<file path="src/rtl/ctrl_link_pkg.sv">
// Shared definitions for the 3-lane configuration load link: FSM encoding,
// default lane widths, the frame marker and the frame-length derivation.
package ctrl_link_pkg;

  typedef enum logic [1:0] {
    ST_IDLE  = 2'd0,
    ST_CLR   = 2'd1,
    ST_SHIFT = 2'd2,
    ST_DONE  = 2'd3
  } state_t;

  localparam int VREF_W_DEF = 4;
  localparam int DATA_W_DEF = 8;
  localparam int CONV_W_DEF = 8;

  localparam logic MARKER_BIT = 1'b1;

  function automatic int max3(input int a, input int b, input int c);
    int m;
    m = (a > b) ? a : b;
    return (m > c) ? m : c;
  endfunction

  // Frame length: one marker bit plus the widest payload.
  function automatic int frame_len(input int vw, input int dw, input int cw);
    return 1 + max3(vw, dw, cw);
  endfunction

  function automatic int cnt_width(input int l, input int clr);
    int m;
    m = (l > clr) ? l : clr;
    return $clog2(m + 1);
  endfunction

  localparam int FRAME_L_DEF = frame_len(VREF_W_DEF, DATA_W_DEF, CONV_W_DEF);

endpackage

</file>
<file path="src/rtl/ctrl_frame_tx_if.sv">
// Host-side load request and serial link signals of the frame transmitter.
// master = host/test controller, slave = ctrl_frame_tx.
interface ctrl_frame_tx_if
  import ctrl_link_pkg::*;
#(
  parameter int VREF_W = VREF_W_DEF,
  parameter int DATA_W = DATA_W_DEF,
  parameter int CONV_W = CONV_W_DEF
) ();

  logic              load;
  logic [VREF_W-1:0] vref_in;
  logic [DATA_W-1:0] data_in;
  logic [CONV_W-1:0] conv_in;
  logic              ready;
  logic              done;
  logic              rx_clr_n;
  logic              sd_vref;
  logic              sd_data;
  logic              sd_conv;

  modport master (
    output load, vref_in, data_in, conv_in,
    input  ready, done, rx_clr_n, sd_vref, sd_data, sd_conv
  );

  modport slave (
    input  load, vref_in, data_in, conv_in,
    output ready, done, rx_clr_n, sd_vref, sd_data, sd_conv
  );

endinterface

</file>
<file path="src/rtl/frame_lane_ser.sv">
// One serial lane: registers the frame bit for the index it will be showing
// next cycle (marker, then payload LSB-first, then zero padding).
module frame_lane_ser
  import ctrl_link_pkg::*;
#(
  parameter int W     = 8,
  parameter int IDX_W = 4
) (
  input  logic             clk,
  input  logic             rst,
  input  logic             i_en,
  input  logic [W-1:0]     i_payload,
  input  logic [IDX_W-1:0] i_idx,
  output logic             o_sd
);

  logic w_bit;
  logic r_sd_p1;

  // Compare-based select so the index can never address past the payload MSB.
  always_comb begin
    w_bit = 1'b0;
    if (i_idx == '0) begin
      w_bit = MARKER_BIT;
    end else begin
      for (int i = 0; i < W; i++) begin
        if (i_idx == IDX_W'(i + 1)) begin
          w_bit = i_payload[i];
        end
      end
    end
  end

  // ---- stage p1: registered lane output ----
  always_ff @(posedge clk or posedge rst) begin
    if (rst) begin
      r_sd_p1 <= 1'b0;
    end else begin
      r_sd_p1 <= i_en & w_bit;
    end
  end

  assign o_sd = r_sd_p1;

endmodule

</file>
<file path="src/rtl/ctrl_frame_tx.sv">
// Three-lane marker-framed serial transmitter: on load it pulses the loader
// clear for CLR_CYCLES cycles, then shifts all three frames out in parallel.
module ctrl_frame_tx
  import ctrl_link_pkg::*;
#(
  parameter int VREF_W     = VREF_W_DEF,
  parameter int DATA_W     = DATA_W_DEF,
  parameter int CONV_W     = CONV_W_DEF,
  parameter int CLR_CYCLES = 2
) (
  input  logic           clk,
  input  logic           rst,
  ctrl_frame_tx_if.slave bus
);

  localparam int L     = frame_len(VREF_W, DATA_W, CONV_W);
  localparam int CNT_W = cnt_width(L, CLR_CYCLES);

  generate
    if (CLR_CYCLES < 1 || CLR_CYCLES > 15) begin : g_bad_clr
      $error("ctrl_frame_tx: CLR_CYCLES must be in 1..15");
    end
  endgenerate

  state_t            r_state;
  state_t            w_state_nx;
  logic [CNT_W-1:0]  r_cnt;
  logic [CNT_W-1:0]  w_cnt_nx;
  logic [VREF_W-1:0] r_vref;
  logic [DATA_W-1:0] r_data;
  logic [CONV_W-1:0] r_conv;
  logic              w_accept;
  logic              w_lane_en;

  assign w_accept = (r_state == ST_IDLE) && bus.load;

  // ---- stage p0: state, counter and payload capture ----
  always_ff @(posedge clk or posedge rst) begin
    if (rst) begin
      r_state <= ST_IDLE;
      r_cnt   <= '0;
      r_vref  <= '0;
      r_data  <= '0;
      r_conv  <= '0;
    end else begin
      r_state <= w_state_nx;
      r_cnt   <= w_cnt_nx;
      if (w_accept) begin
        r_vref <= bus.vref_in;
        r_data <= bus.data_in;
        r_conv <= bus.conv_in;
      end
    end
  end

  // w_cnt_nx doubles as the lane bit index: lanes register the bit for the
  // index the FSM is about to enter, so bit k is visible for all of cycle k.
  always_comb begin
    w_state_nx = r_state;
    w_cnt_nx   = r_cnt;
    w_lane_en  = 1'b0;
    unique case (r_state)
      ST_IDLE: begin
        if (bus.load) begin
          w_state_nx = ST_CLR;
          w_cnt_nx   = '0;
        end
      end
      ST_CLR: begin
        if (r_cnt == CNT_W'(CLR_CYCLES - 1)) begin
          w_state_nx = ST_SHIFT;
          w_cnt_nx   = '0;
          w_lane_en  = 1'b1;
        end else begin
          w_cnt_nx = r_cnt + CNT_W'(1);
        end
      end
      ST_SHIFT: begin
        if (r_cnt == CNT_W'(L - 1)) begin
          w_state_nx = ST_DONE;
          w_cnt_nx   = '0;
        end else begin
          w_cnt_nx  = r_cnt + CNT_W'(1);
          w_lane_en = 1'b1;
        end
      end
      ST_DONE: begin
        w_state_nx = ST_IDLE;
        w_cnt_nx   = '0;
      end
      default: begin
        w_state_nx = ST_IDLE;
        w_cnt_nx   = '0;
      end
    endcase
  end

  assign bus.ready    = (r_state == ST_IDLE);
  assign bus.done     = (r_state == ST_DONE);
  assign bus.rx_clr_n = (r_state != ST_CLR);

  // ---- stage p1: serial lanes ----
  frame_lane_ser #(.W(VREF_W), .IDX_W(CNT_W)) u_lane_vref (
    .clk       (clk),
    .rst       (rst),
    .i_en      (w_lane_en),
    .i_payload (r_vref),
    .i_idx     (w_cnt_nx),
    .o_sd      (bus.sd_vref)
  );

  frame_lane_ser #(.W(DATA_W), .IDX_W(CNT_W)) u_lane_data (
    .clk       (clk),
    .rst       (rst),
    .i_en      (w_lane_en),
    .i_payload (r_data),
    .i_idx     (w_cnt_nx),
    .o_sd      (bus.sd_data)
  );

  frame_lane_ser #(.W(CONV_W), .IDX_W(CNT_W)) u_lane_conv (
    .clk       (clk),
    .rst       (rst),
    .i_en      (w_lane_en),
    .i_payload (r_conv),
    .i_idx     (w_cnt_nx),
    .o_sd      (bus.sd_conv)
  );

  a_done_not_ready : assert property (@(posedge clk) disable iff (rst)
    bus.done |-> !bus.ready);
  a_clr_quiet_lanes : assert property (@(posedge clk) disable iff (rst)
    !bus.rx_clr_n |-> !(bus.sd_vref | bus.sd_data | bus.sd_conv));

endmodule

</file>
<file path="src/flat_wrapper.sv">
// flat-port wrapper written by rule: the top's interface ports become plain ports
module ctrl_frame_tx_flat import ctrl_link_pkg::*;
#(
  parameter int VREF_W     = VREF_W_DEF,
  parameter int DATA_W     = DATA_W_DEF,
  parameter int CONV_W     = CONV_W_DEF,
  parameter int CLR_CYCLES = 2
)
  (clk, rst, bus_load, bus_vref_in, bus_data_in, bus_conv_in, bus_ready, bus_done, bus_rx_clr_n, bus_sd_vref, bus_sd_data, bus_sd_conv);
  ctrl_frame_tx_if #(.VREF_W(VREF_W), .DATA_W(DATA_W), .CONV_W(CONV_W)) bus_i ();
  input  logic clk;
  input  logic rst;
  input wire logic [$bits(bus_i.load)-1:0] bus_load;
  input wire logic [$bits(bus_i.vref_in)-1:0] bus_vref_in;
  input wire logic [$bits(bus_i.data_in)-1:0] bus_data_in;
  input wire logic [$bits(bus_i.conv_in)-1:0] bus_conv_in;
  output wire logic [$bits(bus_i.ready)-1:0] bus_ready;
  output wire logic [$bits(bus_i.done)-1:0] bus_done;
  output wire logic [$bits(bus_i.rx_clr_n)-1:0] bus_rx_clr_n;
  output wire logic [$bits(bus_i.sd_vref)-1:0] bus_sd_vref;
  output wire logic [$bits(bus_i.sd_data)-1:0] bus_sd_data;
  output wire logic [$bits(bus_i.sd_conv)-1:0] bus_sd_conv;
  assign bus_i.load = bus_load;
  assign bus_i.vref_in = bus_vref_in;
  assign bus_i.data_in = bus_data_in;
  assign bus_i.conv_in = bus_conv_in;
  assign bus_ready = bus_i.ready;
  assign bus_done = bus_i.done;
  assign bus_rx_clr_n = bus_i.rx_clr_n;
  assign bus_sd_vref = bus_i.sd_vref;
  assign bus_sd_data = bus_i.sd_data;
  assign bus_sd_conv = bus_i.sd_conv;
  ctrl_frame_tx #(.VREF_W(VREF_W), .DATA_W(DATA_W), .CONV_W(CONV_W), .CLR_CYCLES(CLR_CYCLES)) u_core (.clk(clk), .rst(rst), .bus(bus_i));
endmodule
</file>
<file path="config.mk">
export PLATFORM = asap7
export DESIGN_NAME = ctrl_frame_tx_flat
export DESIGN_NICKNAME = d
export VERILOG_FILES = /design/src/rtl/ctrl_link_pkg.sv /design/src/rtl/ctrl_frame_tx_if.sv /design/src/rtl/frame_lane_ser.sv /design/src/rtl/ctrl_frame_tx.sv /design/src/flat_wrapper.sv
export SDC_FILE = /design/constraint.sdc
export NUM_CORES = 1
export LEC_CHECK = 0
export ABC_AREA = 1
export ABC_CLOCK_PERIOD_IN_PS = 760
export BUFFER_PORTS_ARGS = -buffer_cell BUFx2_ASAP7_75t_R
export CAP_MARGIN = 5
export CORE_MARGIN = 1
export CORE_UTILIZATION = 56
export CORNER = WC
export DETAILED_ROUTE_END_ITERATION = 6
export GPL_TIMING_DRIVEN = 0
export PLACE_DENSITY_LB_ADDON = 0.1
export SETUP_SLACK_MARGIN = 10.0
export SYNTH_ARGS = -nofsm -noshare
export SYNTH_HDL_FRONTEND = slang
export SYNTH_SLANG_ARGS = --single-unit
</file>
<file path="constraint.sdc">
# times in ps, capacitances in fF
create_clock -name clk -period 760 [get_ports clk]
set_input_delay 114 -clock clk [delete_from_list [all_inputs] [get_ports clk]]
set_output_delay 114 -clock clk [all_outputs]
set_load 5 [all_outputs]
</file>
; Word-level counts from Yosys, hierarchy flattened
; Cells that the tools add are included.
[totals]
regBits = 29
in_bits = 23
output_inout_bits = 6
[op_classes]
add_sub_neg = 1
n_eq_ne = 17
mux = 34
bitwise = 3
n_reduce_logical = 4
[ops]
columns = operator, n
row1 = 2-to-1 mux 1 bit, 25
row2 = "== test 4 x 3 -> 1 bit, second input constant", 4
row3 = one-hot mux 4 bit (4 select lines), 1
row4 = 2-to-1 mux 4 bit, 3
row5 = "== test 4 x 1 -> 1 bit, second input constant", 2
row6 = "== test 4 x 2 -> 1 bit, second input constant", 2
row7 = "== test 4 bit, second input constant", 2
row8 = one-hot mux 2 bit (4 select lines), 1
row9 = 2-to-1 mux 2 bit, 3
row10 = "!= test 2 x 1 -> 1 bit, second input constant", 3
row11 = "adder 4 x 1 -> 4 bit, second input constant", 1
row12 = "== test 2 bit, second input constant", 2
row13 = logical NOT 4 bit, 1
row14 = bitwise AND 1 bit, 3
row15 = AND reduction 3 bit, 1
row16 = "== test 2 x 1 -> 1 bit, second input constant", 1
row17 = logical NOT 2 bit, 1
row18 = "!= test 2 bit, second input constant", 1
row19 = one-hot mux 1 bit (2 select lines), 1
row20 = logical AND 1 bit, 1

; Depth between registers and ports, before layout
; Gate-level depths: netlist of run 1.
[logic_depth]
depth_word = 14
depth_mapped = 12

; Hierarchy
; Synthesis of run 1 repeated with hierarchy kept, for this count alone.
[unflattened]
hier_cells = 211
area_unflattened_um2 = 27.031
[by_module_without_submodules]
columns = module, instances, cells_per_inst, area_each_um2
row1 = ctrl_frame_tx, 1, 138, 19.625
row2 = frame_lane_ser at u_core.u_lane_conv ..., 2, 27, 2.785
row3 = frame_lane_ser at u_core.u_lane_vref, 1, 19, 1.837

; Worst setup path after synthesis of run 1
; Ideal clock, no wire load.
[synth_path]
kind = reg-to-reg
start = reg u_core.r_state[1]
end = reg u_core.u_lane_vref.r_sd_p1 (netlist: u_core.u_lane_vref.o_sd)
arrival_ps = 427.8
slack_ps = 295.3
stages_incl_launch_ff = 10
path_buffers = 1
period_less_slack_ps = 464.7
cell_sequence = DFFASRHQNx1 > NAND2x1 > NOR2x2 > NAND2x1 > OAI21x1 > BUFx12f > NOR2x2 > AND3x1 > NOR2x1 > AOI21x1
[synth_between]
elab_chain_len = 9
elab_cells_between_ends = 17
cone_classes = eq/ne (7) / mux (7) / bitwise (1) / reduce/logical (2)
[synth_lines]
columns = element, line_no
row1 = start: declaration, ctrl_frame_tx.sv:25  ; state_t r_state;
row2 = start signal: assignment, ctrl_frame_tx.sv:46  ; r_state <= w_state_nx;
row3 = == test 2 bit (tied with other cells), ctrl_frame_tx.sv:62  ; unique case (r_state)
row4 = one-hot mux 4 bit (4 select lines) (*), ctrl_frame_tx.sv:62
row5 = via u_core.u_lane_conv.i_idx[3], frame_lane_ser.sv:13  ; input logic [IDX_W-1:0] i_idx,
row6 = == test 4 x 1 -> 1 bit, frame_lane_ser.sv:27  ; if (i_idx == IDX_W'(i + 1)) begin
row7 = 2-to-1 mux 1 bit (4 in a row), frame_lane_ser.sv:27
row8 = 2-to-1 mux 1 bit (*), frame_lane_ser.sv:23  ; if (i_idx == '0) begin
row9 = bitwise AND 1 bit (*), frame_lane_ser.sv:39  ; r_sd_p1 <= i_en & w_bit;
row10 = end signal: assignment, frame_lane_ser.sv:39
row11 = end: declaration, frame_lane_ser.sv:18  ; logic r_sd_p1;
; Mark *: on every way through the listed nets, which the timed path passes. The rest lies on a longest branch.
; A chain may end at the register's enable or synchronous reset.

; Worst setup path after layout of run 1
[layout_path]
start = reg u_core.r_state[1]
end = reg u_core.u_lane_data.r_sd_p1 (netlist: u_core.u_lane_data.o_sd)
[layout_between]
elab_chain_len = 13
elab_cells_between_ends = 25
cone_classes = eq/ne (11) / mux (11) / bitwise (1) / reduce/logical (2)
[layout_lines]
columns = element, line_no
row1 = == test 2 bit (tied with other cells), ctrl_frame_tx.sv:62
row2 = one-hot mux 4 bit (4 select lines) (*), ctrl_frame_tx.sv:62
row3 = via u_core.u_lane_conv.i_idx[3], frame_lane_ser.sv:13
row4 = == test 4 x 1 -> 1 bit, frame_lane_ser.sv:27
row5 = 2-to-1 mux 1 bit (8 in a row), frame_lane_ser.sv:27
row6 = 2-to-1 mux 1 bit (*), frame_lane_ser.sv:23
row7 = bitwise AND 1 bit (*), frame_lane_ser.sv:39
row8 = end signal: assignment, frame_lane_ser.sv:39
row9 = end: declaration, frame_lane_ser.sv:18
; Marked as above.

==> reports/qor.csv, run 1 <==
stage,metric,value,unit
synth,"flops & latches, synth",29,
final_layout,area of the multi-input gates,13.59,sq um
drt,DRC Markers,0,
placed_design,Buffers on Ports,28,
synth,Mapped Cells,200,
status,outcome,finished clean,
clock_tree,CTS Sinks,29,
placed_design,dpl cells,307,
synth,"Seq/Total Area, Yosys",40.76,%
drt,average routed wire per standard cell,1.324,microns
global_routing,vias in the first global route,1718,
floorplan,Die H,8.940,microns
critical_path,Worst setup EP type,flop,
clock_tree,level count of the clock H-tree,2,
floorplan,Cell Rows,25,
placed_design,GP Congestion,0.5384,
clock_tree,Root Buffer,BUFx2,
drt,vias per std cell,5.508,
synth,Post-Syn Area per Cell,0.1349,sq um
power_and_ir_drop,power per cell area,7108,nW/um^2
critical_path,Critical Path RT,808,ps
critical_path,launch point of the worst reg-to-reg path,u_core.r_state[1],
final_layout,fin cells,315,
final_layout,"most common cell after layout, fill and taps aside",BUFx2,
critical_path,maximum fanout along the worst path,9,
global_routing,maximum number of pins on one net before global-route repair,16,
floorplan,Core Box Area,46.66,sq um
timing,Max Freq,2013,MHz
power_and_ir_drop,cell leakage power,0.2880,uW
final_layout,share of cells above drive strength 1,23.77,%
global_routing,GRT Max-Usage Layer,M2,
floorplan,Starting Density,57.81,%
timing,"Slew Viols, Final",0,
timing,clk_skew,7.762,ps
clock_tree,Post-CTS Setup Inserts,0,
final_layout,fin util,69.88,%
timing,RSZ-0062 raised after global routing,false,
synth,Cell variety after synth,24,
flow_run,max cap viols,0,
final_layout,Layout Area Growth over Synthesis,20.86,%
synth,Synth Warn #,1,
timing,final hold violations,0,
final_layout,most frequent cells in the layout,"BUFx2 (39), NOR2x1 (33), INVx1 (29), DFFASRHQNx1 (29), TIEHIx1 (29)",
global_routing,GRT M3 Usage,14.77,%
critical_path,CP Data Arrival Time,544,ps
drt,initial detailed-routing violation count,16,
global_routing,M2 Use GR,15.04,%
clock_tree,CTS Hold Bufs,0,
drt,Post-DRT Antenna Nets,0,
drt,final WL,417,microns
final_layout,register area,10.99,sq um
timing,Final setup viols,0,
global_routing,M4 usage,3.253,%
timing,Least-Margin Pin Slew,107.1,ps
final_layout,n_diodes,0,
clock_tree,post_cts resized,0,
timing,normalized max-slew margin,66.52,%
floorplan,Top Ports,29,
clock_tree,cts bufs inserted,5,
critical_path,critical path startpoint category,flop,
drt,DRT Pass-1 Iters,4,
global_routing,GRT overflow,0,
final_layout,Fillers,292,
clock_tree,clock slew at reported path FFs,43,ps
critical_path,worst r2r path cells,10,
power_and_ir_drop,Peak VDD IR,1.596,mV
floorplan,die width,8.940,microns
synth,Post-Syn Area,26.97,sq um
critical_path,r2r setup slk,263,ps
timing,crit path time final,496.7,ps
timing,setup_tns,0,ps
clock_tree,"Clk Latency, worst-skew pair",75,ps
clock_tree,Clock Path Buffers,2,
timing,period utilisation layout,65.36,%
placed_design,DP HPWL,339.8,microns
clock_tree,CTS tree,done,
global_routing,total track usage,7.305,%
global_routing,first-pass GRT wire length,726,microns
critical_path,RR Endpoint,u_core.u_lane_data.o_sd,
drt,total number of vias,1735,
final_layout,nets@finish,287,
floorplan,Die ar.,79.92,sq um
timing,WHS,53.48,ps
critical_path,crit path kind,flop to flop,
worst_hold_path,Hold Crit Class,input pin to asynchronous set/reset pin,
[flip-flops by register name, summed over array words and instances (netlist names)]
name and cells:
u_core.r_state 2, u_core.r_conv 8, u_core.r_data 8, u_core.u_lane_data.o_sd 1, u_core.u_lane_conv.o_sd 1, u_core.r_cnt 4
u_core.u_lane_vref.o_sd 1, u_core.r_vref 4
[routing by layer]
metal  share of wire (%)  wire, microns  vias up
M7                     0              0        -
M6                     0              0        0
M5                   4.6             19        0
M4                   8.4             35       18
M3                    50            208       66
M2                    37            154      933
M1                     -              -      718
[cell families (layout without fill, tap and decap cells)]
group,Yosys count,in the layout,synth area share (%)
XOR/XNOR,2,2,1.189
buffers and inverters,41,78,8.703
flip-flops,29,29,40.76
other,1,29,0.1622
AND/OR/NAND/NOR,88,88,34.43
AO/OA/AOI/OAI,39,39,14.76
[synthesized netlist by cell type]
cell type    number  share of area [%]
AND3x1            3               0.97
INVx4             1               0.32
XOR2x2            1               0.59
NOR2x1           33                 11
NOR2x2            3                1.6
BUFx6f            1               0.54
XNOR2x2           1               0.59
NAND2x2           3                1.6
OA21x2            1               0.38
AO21x1           20                6.5
BUFx2             5                1.4
OAI21x1           6                2.6
NOR3x1            2                1.2
OA22x2            1               0.54
TIEHIx1           1               0.16
INVx1            30                4.9
AND2x2            4                1.3
AO32x1            1               0.43
BUFx12f           1               0.97
NAND3x1          15                8.9
INVx2             3               0.65
AOI21x1          10                4.3
NAND2x1          25                8.1
DFFASRHQNx1      29                 41
[critical path, stage by stage (launching register included)]
cell and delay, ps:
DFFASRHQNx1 137, NAND2x1 63, NOR2x2 37, NAND2x1 27, OAI21x1 30, BUFx12f 36, NOR2x2 45, NAND3x1 25
NAND2x1 26, NOR2x1 22, AOI21x1 19
[through the flow]
stage	total power, uW	instance area (sq um)	setup slack (ps)
after global placement	209.4	31.70	269.9
after global routing	242.3	32.60	242.5
after floorplan	193.7	28.20	295.3
final	231.7	32.60	263.3
after CTS	233.1	32.60	261.1
after detailed placement	211.0	31.92	266.5
[layout make-up]
type / count / share of cell area [%]
Buffer: 7 / 2.370
Clock buffer: 7 / 1.878
Clock inverter: 1 / 0.2236
Inverter: 34 / 4.875
Multi-Input combinational cell: 129 / 41.68
Sequential cell: 29 / 33.72
Tap cell: 50 / 4.472
Tie cell: 29 / 3.891
Timing Repair Buffer: 29 / 6.887
[worst max path at each step]
stage / from / to / slack (ps) / depth (start not counted)
4_1_cts: u_core.r_state[1] / u_core.u_lane_conv.o_sd / 261 / 10
3_3_place_gp: u_core.r_state[1] / u_core.u_lane_vref.o_sd / 270 / 9
2_1_floorplan: u_core.r_state[1] / u_core.u_lane_vref.o_sd / 295 / 9
6_report: u_core.r_state[1] / u_core.u_lane_data.o_sd / 263 / 10
5_1_grt: u_core.r_state[1] / u_core.u_lane_conv.o_sd / 242 / 10
3_5_place_dp: u_core.r_state[1] / u_core.u_lane_conv.o_sd / 267 / 10
[power by group]
group          internal, uW  total, uW  switching (uW)
clock network          10.1       22.3            12.1
registers              57.1       70.5            13.3
logic                  54.9        139            83.8
total                   122        232             109
Note: power is estimated with default switching activity, not from simulation.
==> run 2, diff against run 1 <==
ABC_AREA = 0   (was 1)
ABC_CLOCK_PERIOD_IN_PS = 440   (was 760)
CORE_UTILIZATION = 51   (was 56)
clock period = 440 ps   (was 760 ps; I/O delays follow)
==> run 2 against run 1 <==
Against the previous run: the flow now finishes with violations (negative setup slack); cell count decreased by 3.5%; clock skew decreased by 2.2 ps; count of clock-buffer cells in the layout unchanged; first-iteration DRC count increased to 3.8 times the previous value; largest cell class unchanged; synthesized area decreased by 12%; final area decreased by 2.6%; non-clock buffer count increased by 25.
==> reports/qor.csv, run 2 <==
stage,metric,value,unit,change
final_layout,fin util,69.14,%,was 69.88%
placed_design,DP Area,28.81,sq um,was 31.92 sq um
floorplan,Cell Rows,25,,unchanged
synth,Synth Warn #,1,,unchanged
floorplan,die width,8.838,microns,was 8.940 microns
final_layout,most frequent cells in the layout,"BUFx2 (55), DFFASRHQNx1 (29), TIEHIx1 (29)",,"was BUFx2 (39), NOR2x1 (33), INVx1 (29), DFFASRHQNx1 (29), TIEHIx1 (29)"
drt,total number of vias,1766,,"was 1,735"
timing,normalized max-slew margin,71.76,%,was 66.52%
drt,DRT Pass-1 Iters,2,,was 4
floorplan,Starting Density,51.94,%,was 57.81%
floorplan,Top Ports,29,,unchanged
floorplan,Die ar.,78.11,sq um,was 79.92 sq um
critical_path,crit path kind,flop to flop,,unchanged
clock_tree,clock slew at reported path FFs,38,ps,was 43 ps
timing,setup ws final,-21.62,ps,was 263.3 ps
synth,post-synth top area share,46.09,%,was 40.76%
clock_tree,cts bufs inserted,5,,unchanged
timing,period utilisation layout,104.9,%,was 65.36%
clock_tree,"Clk Latency, worst-skew pair",71,ps,was 75 ps
final_layout,share of cells above drive strength 1,45.28,%,was 23.77%
worst_hold_path,Hold Crit Class,input pin to flop,,was input pin to asynchronous set/reset pin
timing,crit path time final,461.6,ps,was 496.7 ps
synth,"count leader, synth",DFFASRHQNx1,,was NOR2x1
critical_path,Crit path largest cell delay,125,ps,was 137 ps
timing,setup_tns,-50.67,ps,was 0 ps
drt,DRC Markers,0,,unchanged
status,failing checks,negative setup slack,,
clock_tree,Root Buffer,BUFx2,,unchanged
drt,vias per std cell,5.809,,was 5.508
placed_design,DP HPWL,335.6,microns,was 339.8 microns
floorplan,Core Box Area,45.93,sq um,was 46.66 sq um
synth,"Seq/Total Area, Yosys",46.09,%,was 40.76%
critical_path,CP max stage cell,DFFASRHQNx1,,unchanged
placed_design,GP Congestion,0.5156,,was 0.5384
final_layout,n_diodes,0,,unchanged
global_routing,GRT overflow,0,,unchanged
critical_path,Worst setup EP type,flop,,unchanged
timing,final hold violations,0,,unchanged
drt,final WL,447,microns,was 417 microns
power_and_ir_drop,power per cell area,12450,nW/um^2,was 7108 nW/um^2
flow_run,max cap viols,0,,unchanged
timing,Final setup viols,3,,was 0
final_layout,Top Registers,"u_core.r_conv (8), u_core.r_data (8)",,unchanged
synth,ys async rst share,100.0,%,unchanged
critical_path,CP Cell Sequence,"AND2x2, OR3x1, AO21x2, AND2x4, INVx4, BUFx12f, AO32x1, OA21x2, AO221x1",,"was NAND2x1, NOR2x2, NAND2x1, OAI21x1, BUFx12f, NOR2x2, NAND3x1, NAND2x1, NOR2x1, AOI21x1"
synth,Post-synth top cells,"DFFASRHQNx1 (29), NAND2x1 (26), OA21x2 (26), INVx1 (15), OR3x1 (11)",,"was NOR2x1 (33), INVx1 (30), DFFASRHQNx1 (29), NAND2x1 (25), AO21x1 (20)"
power_and_ir_drop,cell leakage power,0.3185,uW,was 0.2880 uW
clock_tree,CTS Sinks,29,,unchanged
final_layout,nets@finish,277,,was 287
timing,"Slew Viols, Final",0,,unchanged
drt,average routed wire per standard cell,1.470,microns,was 1.324 microns
power_and_ir_drop,Peak VDD IR,2.579,mV,was 1.596 mV
drt,routed length on M4,30,microns,was 35 microns
synth,leading area contributor after synthesis,DFFASRHQNx1,,unchanged
floorplan,Die H,8.838,microns,was 8.940 microns
critical_path,maximum fanout along the worst path,5,,was 9
synth,"flops & latches, synth",29,,unchanged
timing,Max Freq,2166,MHz,was 2013 MHz
critical_path,Critical Path RT,488,ps,was 808 ps
synth,Post-Syn Area,23.85,sq um,was 26.97 sq um
timing,Least-Margin Pin Slew,90.36,ps,was 107.1 ps
synth,Mapped Cells,167,,was 200
critical_path,CP bufs+invs,2,,was 1
drt,wire length on M3,235,microns,was 208 microns
timing,clk_skew,5.514,ps,was 7.762 ps
final_layout,design area,31.76,sq um,was 32.60 sq um
final_layout,"most common cell after layout, fill and taps aside",BUFx2,,unchanged
power_and_ir_drop,total power,395.3,uW,was 231.7 uW
synth,Synth area leaders,"DFFASRHQNx1 (46%), OA21x2 (11%), NAND2x1 (9.5%)",,"was DFFASRHQNx1 (41%), NOR2x1 (11%), NAND3x1 (8.9%)"
critical_path,critical path startpoint category,flop,,unchanged
global_routing,total track usage,7.750,%,was 7.305%
clock_tree,level count of the clock H-tree,2,,unchanged
drt,initial detailed-routing violation count,61,,was 16
synth,Post-Syn Area per Cell,0.1428,sq um,was 0.1349 sq um
status,outcome,finished with violations,,was finished clean
global_routing,first-pass GRT wire length,769,microns,was 726 microns
placed_design,Buffers on Ports,27,,was 28
clock_tree,CTS tree,done,,unchanged
global_routing,vias in the first global route,1834,,"was 1,718"
clock_tree,Clock Path Buffers,2,,unchanged
critical_path,CP Data Arrival Time,510,ps,was 544 ps
synth,"Top FF cell, synth",DFFASRHQNx1,,unchanged
drt,Post-DRT Antenna Nets,0,,unchanged
critical_path,CP top delay family,compound AO/OA/AOI/OAI gates,,was simple AND/OR/NAND/NOR gates
timing,RSZ-0062 raised after global routing,true,,was false
drt,M2 Wirelength,159,microns,was 154 microns
final_layout,Layout Area Growth over Synthesis,33.13,%,was 20.86%
synth,Cell variety after synth,28,,was 24
global_routing,maximum number of pins on one net before global-route repair,21,,was 16
run 2: cell types whose count changed after synthesis, sizes merged, moves of 5 or more:
cell,previous run,this run
AOI21,10,2
OR3,0,11
NAND3,15,0
AO21,20,10
NOR2,36,3
OA21,1,26
OAI21,6,1
INV,34,19
run 2: worst paths after layout:
check	from	endpoint	slack [ps]	cells past startpoint
worst max-delay path	u_core.r_cnt[0]	u_core.u_lane_data.o_sd	-22	9
min in group asynchronous	rst	u_core.r_conv[5]	30	3
worst min-delay path	bus_conv_in[3]	u_core.r_conv[3]	23	2
worst min register to register	u_core.r_data[0]	u_core.r_data[0]	100	2
worst max register to register	u_core.r_cnt[0]	u_core.u_lane_data.o_sd	-22	9
max in group asynchronous	rst	u_core.u_lane_data.o_sd	317	4
run 2: repair_timing:
item                                    CTS  global route
cloned                                    1             0
gates resized for setup                   8             8
pin swaps                                10             2
endpoints found under the hold margin     0             8
hold buffers                              0             1
endpoints found under the setup margin    3            23
setup buffers                            16             7
run 2: layer usage:
metal	GRT usage (%)	share of wire [%]	vias to the layer above
M4	2.982	6.7	23
M2	15.10	36	965
M1	-	-	703
M3	16.45	53	75
M5	3.125	4.9	0
M7	0	0	-
M6	0	0	0
run 2: cell type report:
type / count / area [sq um]
fillers: 263 / 14.17
multi-input cells: 109 / 11.20
flip-flops and latches: 29 / 10.99
repair buffers: 53 / 4.257
well taps: 50 / 1.458
tie cells: 29 / 1.268
inverters: 19 / 1.006
plain buffers: 8 / 0.9623
clock buffers: 7 / 0.6124
run 2: kinds of logic after synthesis:
logic type,share of synthesized area (%)
buffers and inverters,8.068
AND/OR/NAND/NOR,21.82
flip-flops,46.09
XOR/XNOR,1.406
AO/OA/AOI/OAI,22.43
other,0.1834
run 2: where the power goes:
group	switching (uW)	internal [uW]	total, uW
combinational	109	131	241
clock	18.3	16.7	35.0
sequential	19.5	100	120
total	147	248	395
run 2: metrics by stage:
stage	cells	hold slack [ps]	worst slack, ps
final	304	22.91	-21.62
after global routing	304	16.34	-31.35
after CTS	296	1.126	-18.70
after detailed placement	273	86.82	-49.36
after global placement	272	102.7	-48.14
after floorplan	195	80.85	-26.75
==> run 3, diff against run 2 <==
CORE_ASPECT_RATIO = 1.2   (was unset)
==> run 3 against run 2 <==
Against the previous run: the flow still finishes with violations (negative setup slack); utilization rose by 1.4 points; clock skew up 0.25 ps; register-to-register slack worse by 3 ps; final area is 0.60% higher; non-clock buffer count decreased by 2; hold slack got worse by 0.071 ps; via count decreased by 1.9%.
==> reports/qor.csv, run 3 (synthesized netlist as in run 2, its figures left out) <==
stage,metric,value,unit,change
global_routing,maximum number of pins on one net before global-route repair,21,,unchanged
critical_path,crit path kind,flop to flop,,unchanged
global_routing,GRT M3 Usage,16.63,%,was 16.45%
timing,Least-Margin Pin Slew,87.32,ps,was 90.36 ps
worst_hold_path,Hold Crit Depth,2,,unchanged
global_routing,M2 Use GR,14.67,%,was 15.10%
timing,normalized max-slew margin,72.71,%,was 71.76%
floorplan,Top Ports,29,,unchanged
clock_tree,Clock Path Buffers,2,,unchanged
power_and_ir_drop,Gate power share,61.0,%,was 60.9%
placed_design,Buffers on Ports,27,,unchanged
power_and_ir_drop,power per cell area,12400,nW/um^2,"was 12,450 nW/um^2"
timing,clk_skew,5.767,ps,was 5.514 ps
power_and_ir_drop,Switch Pwr,147.5,uW,was 147.1 uW
timing,setup_tns,-43.74,ps,was -50.67 ps
clock_tree,level count of the clock H-tree,2,,unchanged
drt,DRC Markers,0,,unchanged
final_layout,"most common cell after layout, fill and taps aside",BUFx2,,unchanged
drt,final WL,430,microns,was 447 microns
final_layout,n_diodes,0,,unchanged
power_and_ir_drop,Int Pwr,248.4,uW,was 247.8 uW
placed_design,GP Congestion,0.5039,,was 0.5156
critical_path,worst r2r path cells,10,,was 9
power_and_ir_drop,Sequential Power Share,30.1,%,was 30.3%
floorplan,Die H,9.492,microns,was 8.838 microns
timing,final hold violations,0,,unchanged
placed_design,pre-CTS setup slack,-55.37,ps,was -49.36 ps
timing,period utilisation layout,105.6,%,was 104.9%
power_and_ir_drop,total power,396.2,uW,was 395.3 uW
global_routing,GRT Max-Usage Layer,M3,,unchanged
timing,crit path time final,464.8,ps,was 461.6 ps
global_routing,first-pass GRT wire length,751,microns,was 769 microns
global_routing,vias in the first global route,1755,,"was 1,834"
clock_tree,clock slew at reported path FFs,39,ps,was 38 ps
power_and_ir_drop,Clock power frac,8.9,%,about the same
placed_design,DP HPWL,338.1,microns,was 335.6 microns
final_layout,Layout Area Growth over Synthesis,33.92,%,was 33.13%
timing,Final setup viols,3,,unchanged
timing,RSZ-0062 raised after global routing,true,,unchanged
global_routing,total track usage,7.665,%,was 7.750%
status,outcome,finished with violations,,unchanged
worst_hold_path,Hold Crit Class,input pin to flop,,unchanged
global_routing,GRT overflow,0,,unchanged
clock_tree,Root Buffer,BUFx2,,unchanged
critical_path,maximum fanout along the worst path,5,,unchanged
power_and_ir_drop,cell leakage power,0.3198,uW,was 0.3185 uW
power_and_ir_drop,Peak VDD IR,2.707,mV,was 2.579 mV
power_and_ir_drop,switching share of power,37.22,%,about the same
final_layout,Top Registers,"u_core.r_conv (8), u_core.r_data (8)",,unchanged
floorplan,Cell Rows,27,,was 25
timing,Max Freq,2151,MHz,was 2166 MHz
floorplan,die width,8.243,microns,was 8.838 microns
drt,total number of vias,1732,,"was 1,766"
floorplan,Core Box Area,45.27,sq um,was 45.93 sq um
critical_path,Critical Path RT,481,ps,was 488 ps
clock_tree,CTS Sinks,29,,unchanged
drt,Post-DRT Antenna Nets,0,,unchanged
drt,initial detailed-routing violation count,55,,was 61
critical_path,Worst setup EP type,flop,,unchanged
status,failing checks,negative setup slack,,unchanged
timing,WHS,22.84,ps,was 22.91 ps
clock_tree,CTS tree,done,,unchanged
final_layout,nets@finish,275,,was 277
final_layout,most frequent cells in the layout,"BUFx2 (50), DFFASRHQNx1 (29), TIEHIx1 (29)",,"was BUFx2 (55), DFFASRHQNx1 (29), TIEHIx1 (29)"
drt,DRT Pass-1 Iters,4,,was 2
drt,average routed wire per standard cell,1.405,microns,was 1.470 microns
critical_path,CP Data Arrival Time,506,ps,was 510 ps
critical_path,critical path startpoint category,flop,,unchanged
drt,vias per std cell,5.660,,was 5.809
floorplan,Die ar.,78.24,sq um,was 78.11 sq um
timing,setup ws final,-24.84,ps,was -21.62 ps
floorplan,Starting Density,52.69,%,was 51.94%
final_layout,share of cells above drive strength 1,45.24,%,was 45.28%
clock_tree,cts bufs inserted,5,,unchanged
timing,"Slew Viols, Final",0,,unchanged
clock_tree,"Clk Latency, worst-skew pair",71,ps,about the same
flow_run,max cap viols,0,,unchanged
global_routing,M4 usage,2.711,%,was 2.982%
-- run 3: metrics by stage --
step | utilization (%) | cell area [sq um] | cells
finish | 70.56 | 31.94 | 306
global route | 70.56 | 31.94 | 306
CTS | 68.82 | 31.16 | 298
global placement | 63.35 | 28.68 | 276
floorplan | - | 25.14 | 195
detailed placement | 63.90 | 28.93 | 277
-- run 3: power by group through the flow --
stage | sequential [uW] | combinational, uW | clock [uW]
floorplan | 120 | 179 | 0
CTS | 119 | 232 | 35.8
finish | 119 | 242 | 35.2
global route | 121 | 254 | 37.7
detailed placement | 123 | 203 | 0
global placement | 123 | 199 | 0
-- run 3: path summary, 6_finish.rpt --
check                                  start                 endpoint  slack [ps]
max reg2reg                u_core.r_state[1]  u_core.u_lane_data.o_sd         -25
max                        u_core.r_state[1]  u_core.u_lane_data.o_sd         -25
min in group asynchronous                rst         u_core.r_conv[5]          29
min reg2reg                 u_core.r_data[1]         u_core.r_data[1]         101
min                           bus_conv_in[5]         u_core.r_conv[5]          23
max in group asynchronous                rst          u_core.r_cnt[1]         318
-- run 3: final cells by class --
cell class	instances	area [sq um]
Buffer	8	0.9914
Clock buffer	7	0.6124
Fill cell	258	13.33
Inverter	19	1.035
Multi-Input combinational cell	109	11.24
Sequential cell	29	10.99
Tap cell	54	1.575
Tie cell	29	1.268
Timing Repair Buffer	51	4.228
-- run 3: routing by layer --
layer / vias to the layer above / part of all wire (%) / wire length (microns)
M1: 699 / - / -
M2: 935 / 32 / 139
M3: 74 / 55 / 237
M4: 24 / 7.2 / 31
M5: 0 / 5.1 / 22
M6: 0 / 0 / 0
M7: - / 0 / 0
-- run 3: critical path, cell delays in order (launching register included) --
cell         delay [ps]
DFFASRHQNx1         100
BUFx6f               36
XNOR2x1              32
OR3x1                46
AO21x2               45
AND2x4               33
INVx4                15
BUFx12f              25
AO32x1               33
OA21x2               31
AO221x1              38
-- run 3: repair_timing --
action / CTS / global route
gates cloned: 1 / 0
pin swaps: 6 / 3
setup buffers: 14 / 7
setup endpoints to repair: 3 / 23
hold buffers: 0 / 1
gates resized for setup: 19 / 7
endpoints found under the hold margin: 0 / 9
